==> config.mk <==
export PLATFORM = ihp-sg13g2
export DESIGN_NAME = ddr_refresh_scheduler
export DESIGN_NICKNAME = d
export VERILOG_FILES = /design/src/rtl/ddr_package.sv /design/src/rtl/ddr_ref_interval_timer.sv /design/src/rtl/ddr_refresh_scheduler.sv
export SDC_FILE = /design/constraint.sdc
export NUM_CORES = 1
export LEC_CHECK = 0
export BUFFER_PORTS_ARGS = -buffer_cell sg13g2_buf_4
export CORE_UTILIZATION = 53
export CTS_CLUSTER_DIAMETER = 30
export CTS_CLUSTER_SIZE = 8
export DETAILED_ROUTE_END_ITERATION = 10
export PLACE_DENSITY = 0.7
export SLEW_MARGIN = 40
export SYNTH_ARGS = -nofsm -noshare
export SYNTH_HDL_FRONTEND = slang
export SYNTH_HIERARCHICAL = 1
export SYNTH_SLANG_ARGS = --single-unit
==> constraint.sdc <==
create_clock -name clock_t -period 2.4 [get_ports clock_t]
set_input_delay 0.24 -clock clock_t [delete_from_list [all_inputs] [get_ports clock_t]]
set_output_delay 0.24 -clock clock_t [all_outputs]
set_load 0.01 [all_outputs]
==> src/rtl/ddr_package.sv <==
// Shared types and default timing constants for the DDR4 refresh scheduler.
// The pull-in window default only exists when REF_PULL_IN_EN is defined.
package ddr_package;

    typedef enum logic [2:0] {
        REF_IDLE,
        REF_TRACK,
        REF_DRAIN,
        REF_ISSUE,
        REF_RFC
    } ref_fsm_type;

    localparam int TREFI_DEFAULT        = 6240;
    localparam int TRFC_DEFAULT         = 280;
    localparam int MAX_POSTPONE_DEFAULT = 8;
    localparam int URGENT_THR_DEFAULT   = 6;
`ifdef REF_PULL_IN_EN
    localparam int PULLIN_WIN_DEFAULT   = 64;
`endif

endpackage

==> src/rtl/ddr_ref_interval_timer.sv <==
// tREFI interval counter: runs 0..TREFI-1 while en is high, clr forces it back to 0.
// tick is high for the single cycle in which the counter wraps.
module ddr_ref_interval_timer
    import ddr_package::*;
#(
    parameter int TREFI = TREFI_DEFAULT
) (
    input  logic clock_t,
    input  logic reset_n,
    input  logic en,
    input  logic clr,
    output logic tick
);

    localparam int CW = (TREFI > 1) ? $clog2(TREFI) : 1;
    localparam logic [CW-1:0] LAST = CW'(TREFI - 1);

    logic [CW-1:0] cnt_q, cnt_d;

    assign tick = en && !clr && (cnt_q == LAST);

    always_comb begin
        cnt_d = cnt_q;
        if (clr || tick) begin
            cnt_d = '0;
        end else if (en) begin
            cnt_d = cnt_q + 1'b1;
        end
    end

    always_ff @(posedge clock_t or negedge reset_n) begin
        if (!reset_n) begin
            cnt_q <= '0;
        end else begin
            cnt_q <= cnt_d;
        end
    end

endmodule

==> src/rtl/ddr_refresh_scheduler.sv <==
// DDR4 refresh scheduler: tracks owed refreshes, forces a drain when debt is high, issues REF, holds tRFC.
// Defining REF_PULL_IN_EN adds idle-window pull-in refreshes banked as credit against future ticks.
//
//  state     | meaning
//  REF_IDLE  | disabled, debt and interval cleared
//  REF_TRACK | counting intervals, refresh opportunistically when RW is idle
//  REF_DRAIN | debt at threshold, ref_urgent asks the RW engine to drain
//  REF_ISSUE | one-cycle REF strobe
//  REF_RFC   | tRFC busy window
module ddr_refresh_scheduler
    import ddr_package::*;
#(
    parameter int TREFI        = TREFI_DEFAULT,
    parameter int TRFC         = TRFC_DEFAULT,
    parameter int MAX_POSTPONE = MAX_POSTPONE_DEFAULT,
    parameter int URGENT_THR   = URGENT_THR_DEFAULT
`ifdef REF_PULL_IN_EN
    ,
    parameter int PULLIN_WIN   = PULLIN_WIN_DEFAULT
`endif
) (
    input  logic       clock_t,
    input  logic       reset_n,
    input  logic       enable,
    input  logic       rw_idle,
    output logic       ref_urgent,
    output logic       ref_cmd,
    output logic       ref_busy,
    output logic [3:0] ref_debt,
    output logic       ref_err
);

    localparam int RW = $clog2(TRFC + 1);
    localparam logic [RW-1:0] RFC_LOAD = RW'(TRFC - 1);
    localparam logic [3:0] DEBT_MAX = 4'(MAX_POSTPONE);
    localparam logic [3:0] DEBT_URG = 4'(URGENT_THR);

    ref_fsm_type   state_q;
    logic [RW-1:0] rfc_q;
    logic [3:0]    debt_q, debt_d;
    logic          err_q, err_d;
    logic          cmd_q, busy_q, urgent_q;
    logic          in_wait, go_idle, tmr_clr, tmr_en, tick;
    logic          issue_dec, tick_debt;
    logic          pull_go, pull_q, credit_avail;

    assign in_wait = (state_q == REF_TRACK) || (state_q == REF_DRAIN);
    assign go_idle = (state_q == REF_IDLE) || (in_wait && !enable) ||
                     ((state_q == REF_RFC) && (rfc_q == '0) && !enable);
    assign tmr_clr = (state_q == REF_IDLE) || (in_wait && !enable);
    assign tmr_en  = !tmr_clr;

    ddr_ref_interval_timer #(
        .TREFI (TREFI)
    ) u_interval (
        .clock_t (clock_t),
        .reset_n (reset_n),
        .en      (tmr_en),
        .clr     (tmr_clr),
        .tick    (tick)
    );

`ifdef REF_PULL_IN_EN
    localparam int IW = $clog2(PULLIN_WIN + 1);
    localparam logic [IW-1:0] IDLE_LAST = IW'(PULLIN_WIN - 1);

    logic [IW-1:0] idle_cnt_q;
    logic [3:0]    credit_q;
    logic          idle_run;

    assign idle_run     = (state_q == REF_TRACK) && enable && (debt_q == '0) && rw_idle &&
                          (credit_q < DEBT_MAX);
    assign pull_go      = idle_run && (idle_cnt_q == IDLE_LAST);
    assign credit_avail = (credit_q != '0);

    // pull_q marks the ISSUE cycle that was started by the idle window.
    always_ff @(posedge clock_t or negedge reset_n) begin
        if (!reset_n) begin
            idle_cnt_q <= '0;
            credit_q   <= '0;
            pull_q     <= 1'b0;
        end else begin
            pull_q     <= pull_go;
            idle_cnt_q <= (idle_run && !pull_go) ? idle_cnt_q + 1'b1 : '0;
            if (go_idle) begin
                credit_q <= '0;
            end else if (pull_q && !(tick && credit_avail)) begin
                credit_q <= credit_q + 1'b1;
            end else if (!pull_q && tick && credit_avail) begin
                credit_q <= credit_q - 1'b1;
            end
        end
    end
`else
    assign pull_go      = 1'b0;
    assign pull_q       = 1'b0;
    assign credit_avail = 1'b0;
`endif

    // A tick covered by pull-in credit never reaches the debt counter.
    assign issue_dec = (state_q == REF_ISSUE) && !pull_q;
    assign tick_debt = tick && !credit_avail;

    always_comb begin
        debt_d = debt_q;
        err_d  = err_q | (tick_debt && !issue_dec && (debt_q == DEBT_MAX));
        if (go_idle) begin
            debt_d = '0;
        end else if (tick_debt && !issue_dec && (debt_q != DEBT_MAX)) begin
            debt_d = debt_q + 1'b1;
        end else if (!tick_debt && issue_dec) begin
            debt_d = debt_q - 1'b1;
        end
    end

    always_ff @(posedge clock_t or negedge reset_n) begin
        if (!reset_n) begin
            debt_q <= '0;
            err_q  <= 1'b0;
        end else begin
            debt_q <= debt_d;
            err_q  <= err_d;
        end
    end

    always_ff @(posedge clock_t or negedge reset_n) begin
        if (!reset_n) begin
            state_q  <= REF_IDLE;
            rfc_q    <= '0;
            cmd_q    <= 1'b0;
            busy_q   <= 1'b0;
            urgent_q <= 1'b0;
        end else begin
            cmd_q    <= 1'b0;
            busy_q   <= 1'b0;
            urgent_q <= 1'b0;
            case (state_q)
                REF_IDLE: begin
                    if (enable) state_q <= REF_TRACK;
                end
                REF_TRACK: begin
                    if (!enable) begin
                        state_q <= REF_IDLE;
                    end else if (debt_q >= DEBT_URG) begin
                        state_q  <= REF_DRAIN;
                        urgent_q <= 1'b1;
                    end else if (((debt_q != '0) && rw_idle) || pull_go) begin
                        state_q <= REF_ISSUE;
                        cmd_q   <= 1'b1;
                    end
                end
                REF_DRAIN: begin
                    if (!enable) begin
                        state_q <= REF_IDLE;
                    end else if (rw_idle) begin
                        state_q <= REF_ISSUE;
                        cmd_q   <= 1'b1;
                    end else begin
                        urgent_q <= 1'b1;
                    end
                end
                REF_ISSUE: begin
                    state_q <= REF_RFC;
                    rfc_q   <= RFC_LOAD;
                    busy_q  <= 1'b1;
                end
                REF_RFC: begin
                    if (rfc_q == '0) begin
                        state_q <= enable ? REF_TRACK : REF_IDLE;
                    end else begin
                        rfc_q  <= rfc_q - 1'b1;
                        busy_q <= 1'b1;
                    end
                end
                default: state_q <= REF_IDLE;
            endcase
        end
    end

    assign ref_urgent = urgent_q;
    assign ref_cmd    = cmd_q;
    assign ref_busy   = busy_q;
    assign ref_debt   = debt_q;
    assign ref_err    = err_q;

endmodule
==> results.md <==
- Status: completed
- Peak VDD IR: about 0.0027 V
- Synthesized flop and latch total: 33
- CTS tree: done
- Initial antenna violation count: 0
- Routed len/inst: 23.23 um
- Metal3 WL: approximately 2300 um
- Dpl cells: ~230
- Min-delay worst type: input port to register
- CTS clock-pin slew for the worst setup and hold paths: 40 ps
- Clock share of power: 26.7%
- Largest family of logic cells by synthesized area: simple AND/OR/NAND/NOR gates
- Hold_buf cts: 0
- Maxcap violations: 0
- Die X: around 120 um
- Setup TNS Final: 0 ps
- GR Overflow Total: 0
- Max Clock Freq: between 500 and 600 MHz
- Psw: about 150 uW
- Hold Path Stages: 3
- Final setup vio count: 0
- Setup crit start kind: register
- Detailed Route WL: ~5700 um
- Cts repair resizes: 0
- Later-pin clock latency in the skew report: ~220 ps
- Final ANT Viol Nets: 0
- Yosys warns: 4
- Reg2reg end: u_interval/cnt_q[10]
- N_diodes: 0
- Initial cell density of the core: between 50% and 60%
- Worst reg2reg path startpoint: state_q[0]
- Synth Net Count: between 200 and 250
- Layout net count: 243
- H-tree Lvls: 3
- RSZ-0062 raised after global routing: no
- Logic pwr share: ~2.3%
- Clock root cell: buf_4
- CP endpoint kind: register
- Rel. slew slack: about four fifths
- Area fraction in and, or, nand and nor cells after synthesis: 27.22%
- Gpl congestion: between 0.4 and 0.5
- Io pins: 12
- Cells after synthesis: approximately 210
- Fin crit period: between 1500 and 2000 ps
- Post-detail-place hpwl: between 4000 and 5000 um
- Compound-cell area share of the yosys netlist: 13.03%
- Worst EP required: approximately 2500 ps
- Vias in the first global route: about 1600
- Clock sinks: 33
- Layout overhead on the synthesized area: 8.551%
- Reg power frac: a little under three quarters
- Tot Pwr: 1050 uW
- Hold_ws: between 150 and 200 ps
- Mean Syn Cell Area: 16.49 sq um
- Max Slew Vio Count: 0
- Number of buffers created by CTS: 9
- Setup bufs post-CTS: 0
- Proportion of layout cells with a drive suffix above 1: between 10% and 20%
- Sequential share of the synthesized area: between 40% and 50%
- Tap cells: 0
- XOR/XNOR Fraction of Synth Area: 3.754%
- Via/cell ratio: ~6.7
- Net Sw Frac: roughly 15%
- End of the worst hold path: state_q[0]
- TritonRoute pass-1 iters: 4
- Fin cells: between 200 and 250
- First-pass GRT wire length: roughly 9500 um
- Wire length on Metal4: around 240 um
- Setup CP Type: register to register
- Arrival time worst endpoint: between 1500 and 2000 ps
- DRT Metal2 WL: 3100 um
- Final period utilization: approximately 72%
- Vias post-DR: between 1500 and 2000
- Leakage: roughly 0.18 uW
- Critical path fanouts, max: 8
- Worst Tran Pin Value: between 400 and 500 ps
- Most used flip-flop cell after synthesis: dfrbpq_1
- Post-synthesis mux area share: about 3.6%
- Placed cell area: between 3000 and 4000 sq um
- Cell Rows: 21
- Filler Cells Inserted: 348
- Clk_skew: between 6 and 7 ps
- Gr usage total: between 6 and 7%
- Die ar.: between 10000 and 15000 sq um
- Synth cell types: 32
- Worst hold start: enable
- Max-fanout violation count: 0
- Port Buffers: 11
- Final Hold Viols: 0
- Mapped Area: about 3500 sq um
- Largest net degree at the start of global routing: 9
- R2r worst-path depth: 8
- Flop2flop setup slack: around 670 ps
- Initial DRC Count: ~110
- Design area: approximately 3800 sq um
- Die H: 116.0 um
- DR top layer: Metal4
- Longest Clk Path Bufs: 2
- DR DRC count: 0
- Placeable Area: approximately 6400 sq um
- Power Dens Cells: ~280 nW/um^2
- Int Pwr: between 800 and 900 uW
-- layer usage --
| metal | vias to the layer above | track usage, % |
|---|---|---|
| Metal5 | - | 0 |
| Metal4 | 0 | 0.03512 |
| Metal3 | 49 | 8.791 |
| Metal2 | 746 | 17.28 |
| Metal1 | 850 | - |
-- power by group through the flow --
stage	clock network, uW	registers [uW]	logic, uW
floorplan	0	754	11.2
global placement	0	754	23.6
detailed placement	0	754	24.5
CTS	290	745	24.6
global route	314	744	27.3
finish	281	745	24.4
-- registers in the layout, indices dropped and copies added, names as in the netlist --
name              count
ref_cmd               1
u_interval/cnt_q     13
ref_debt              4
ref_err               1
rfc_q                 9
ref_urgent            1
state_q               3
ref_busy              1
-- worst max path at each step --
stage	from	endpoint
2_1_floorplan	state_q[1]	ref_debt[2]
3_3_place_gp	enable	ref_debt[2]
3_5_place_dp	enable	u_interval/cnt_q[10]
4_1_cts	state_q[0]	u_interval/cnt_q[10]
5_1_grt	state_q[0]	ref_debt[2]
6_report	state_q[0]	u_interval/cnt_q[10]
-- layout by cell type (no fill, tap or decap), types with 2 or more instances in the layout --
cell and instances:
or2_1 6, dfrbpq_1 33, nand3_1 9, inv_1 19, or3_2 2, or4_1 2, a21oi_1 7, nand2_1 9
a221oi_1 8, nor2_1 20, nor3_1 15, buf_1 15, mux2_1 7, a21o_1 6, nand4_1 7, a22oi_1 4
nand3b_1 3, and3_1 3, nor2b_1 5, nor4_1 4, buf_4 20, o21ai_1 17, and2_1 5, nand2b_1 4
xor2_1 4, xnor2_1 5, nor4_2 2
-- stage by stage --
stage / utilization (%) / worst slack, ps
finish: 59.01 / 673.1
global route: 59.01 / 475.3
CTS: 59.01 / 700.3
detailed placement: 56.38 / 644.9
global placement: 56.38 / 715.9
floorplan: - / 803.4
-- critical path, cell delays in order (launching register included) --
cell and delay [ps]:
dfrbpq_1 250, a21o_1 110, a21oi_1 110, inv_1 70
buf_1 160, or2_2 140, nand4_1 320, or3_2 270
a221oi_1 160
-- cell families after synthesis --
logic type,count (synthesis)
buffers and inverters,21
multiplexers,7
AO/OA/AOI/OAI,42
flip-flops,33
AND/OR/NAND/NOR,99
XOR/XNOR,9
-- Yosys cell counts, drive strengths merged (4+ instances only) --
cell    number  area, sq um
dfrbpq      33         1617
nor2        20        145.2
o21ai       17        154.2
nor3        15        136.1
inv         12        65.32
buf          9        139.7
nand2        9        65.32
nand3        9        81.65
a221oi       8        116.1
a21oi        7        63.50
mux2         7        127.0
nand4        7        76.20
or2          7        65.32
a21o         6        76.20
nor4         6        87.09
and2         5        45.36
nor2b        5        45.36
xnor2        5        72.58
a22oi        4        43.39
nand2b       4        36.29
xor2         4        58.06
-- cell type report --
type / count / area (sq um) / share of cell area, %
Multi-Input combinational cell: 157 / 1658 / 43.90
Sequential cell: 33 / 1617 / 42.80
Timing Repair Buffer: 26 / 268.5 / 7.109
Clock buffer: 9 / 130.6 / 3.458
Inverter: 12 / 65.32 / 1.729
Clock inverter: 7 / 38.10 / 1.009
(Power assumes the default switching activity.)
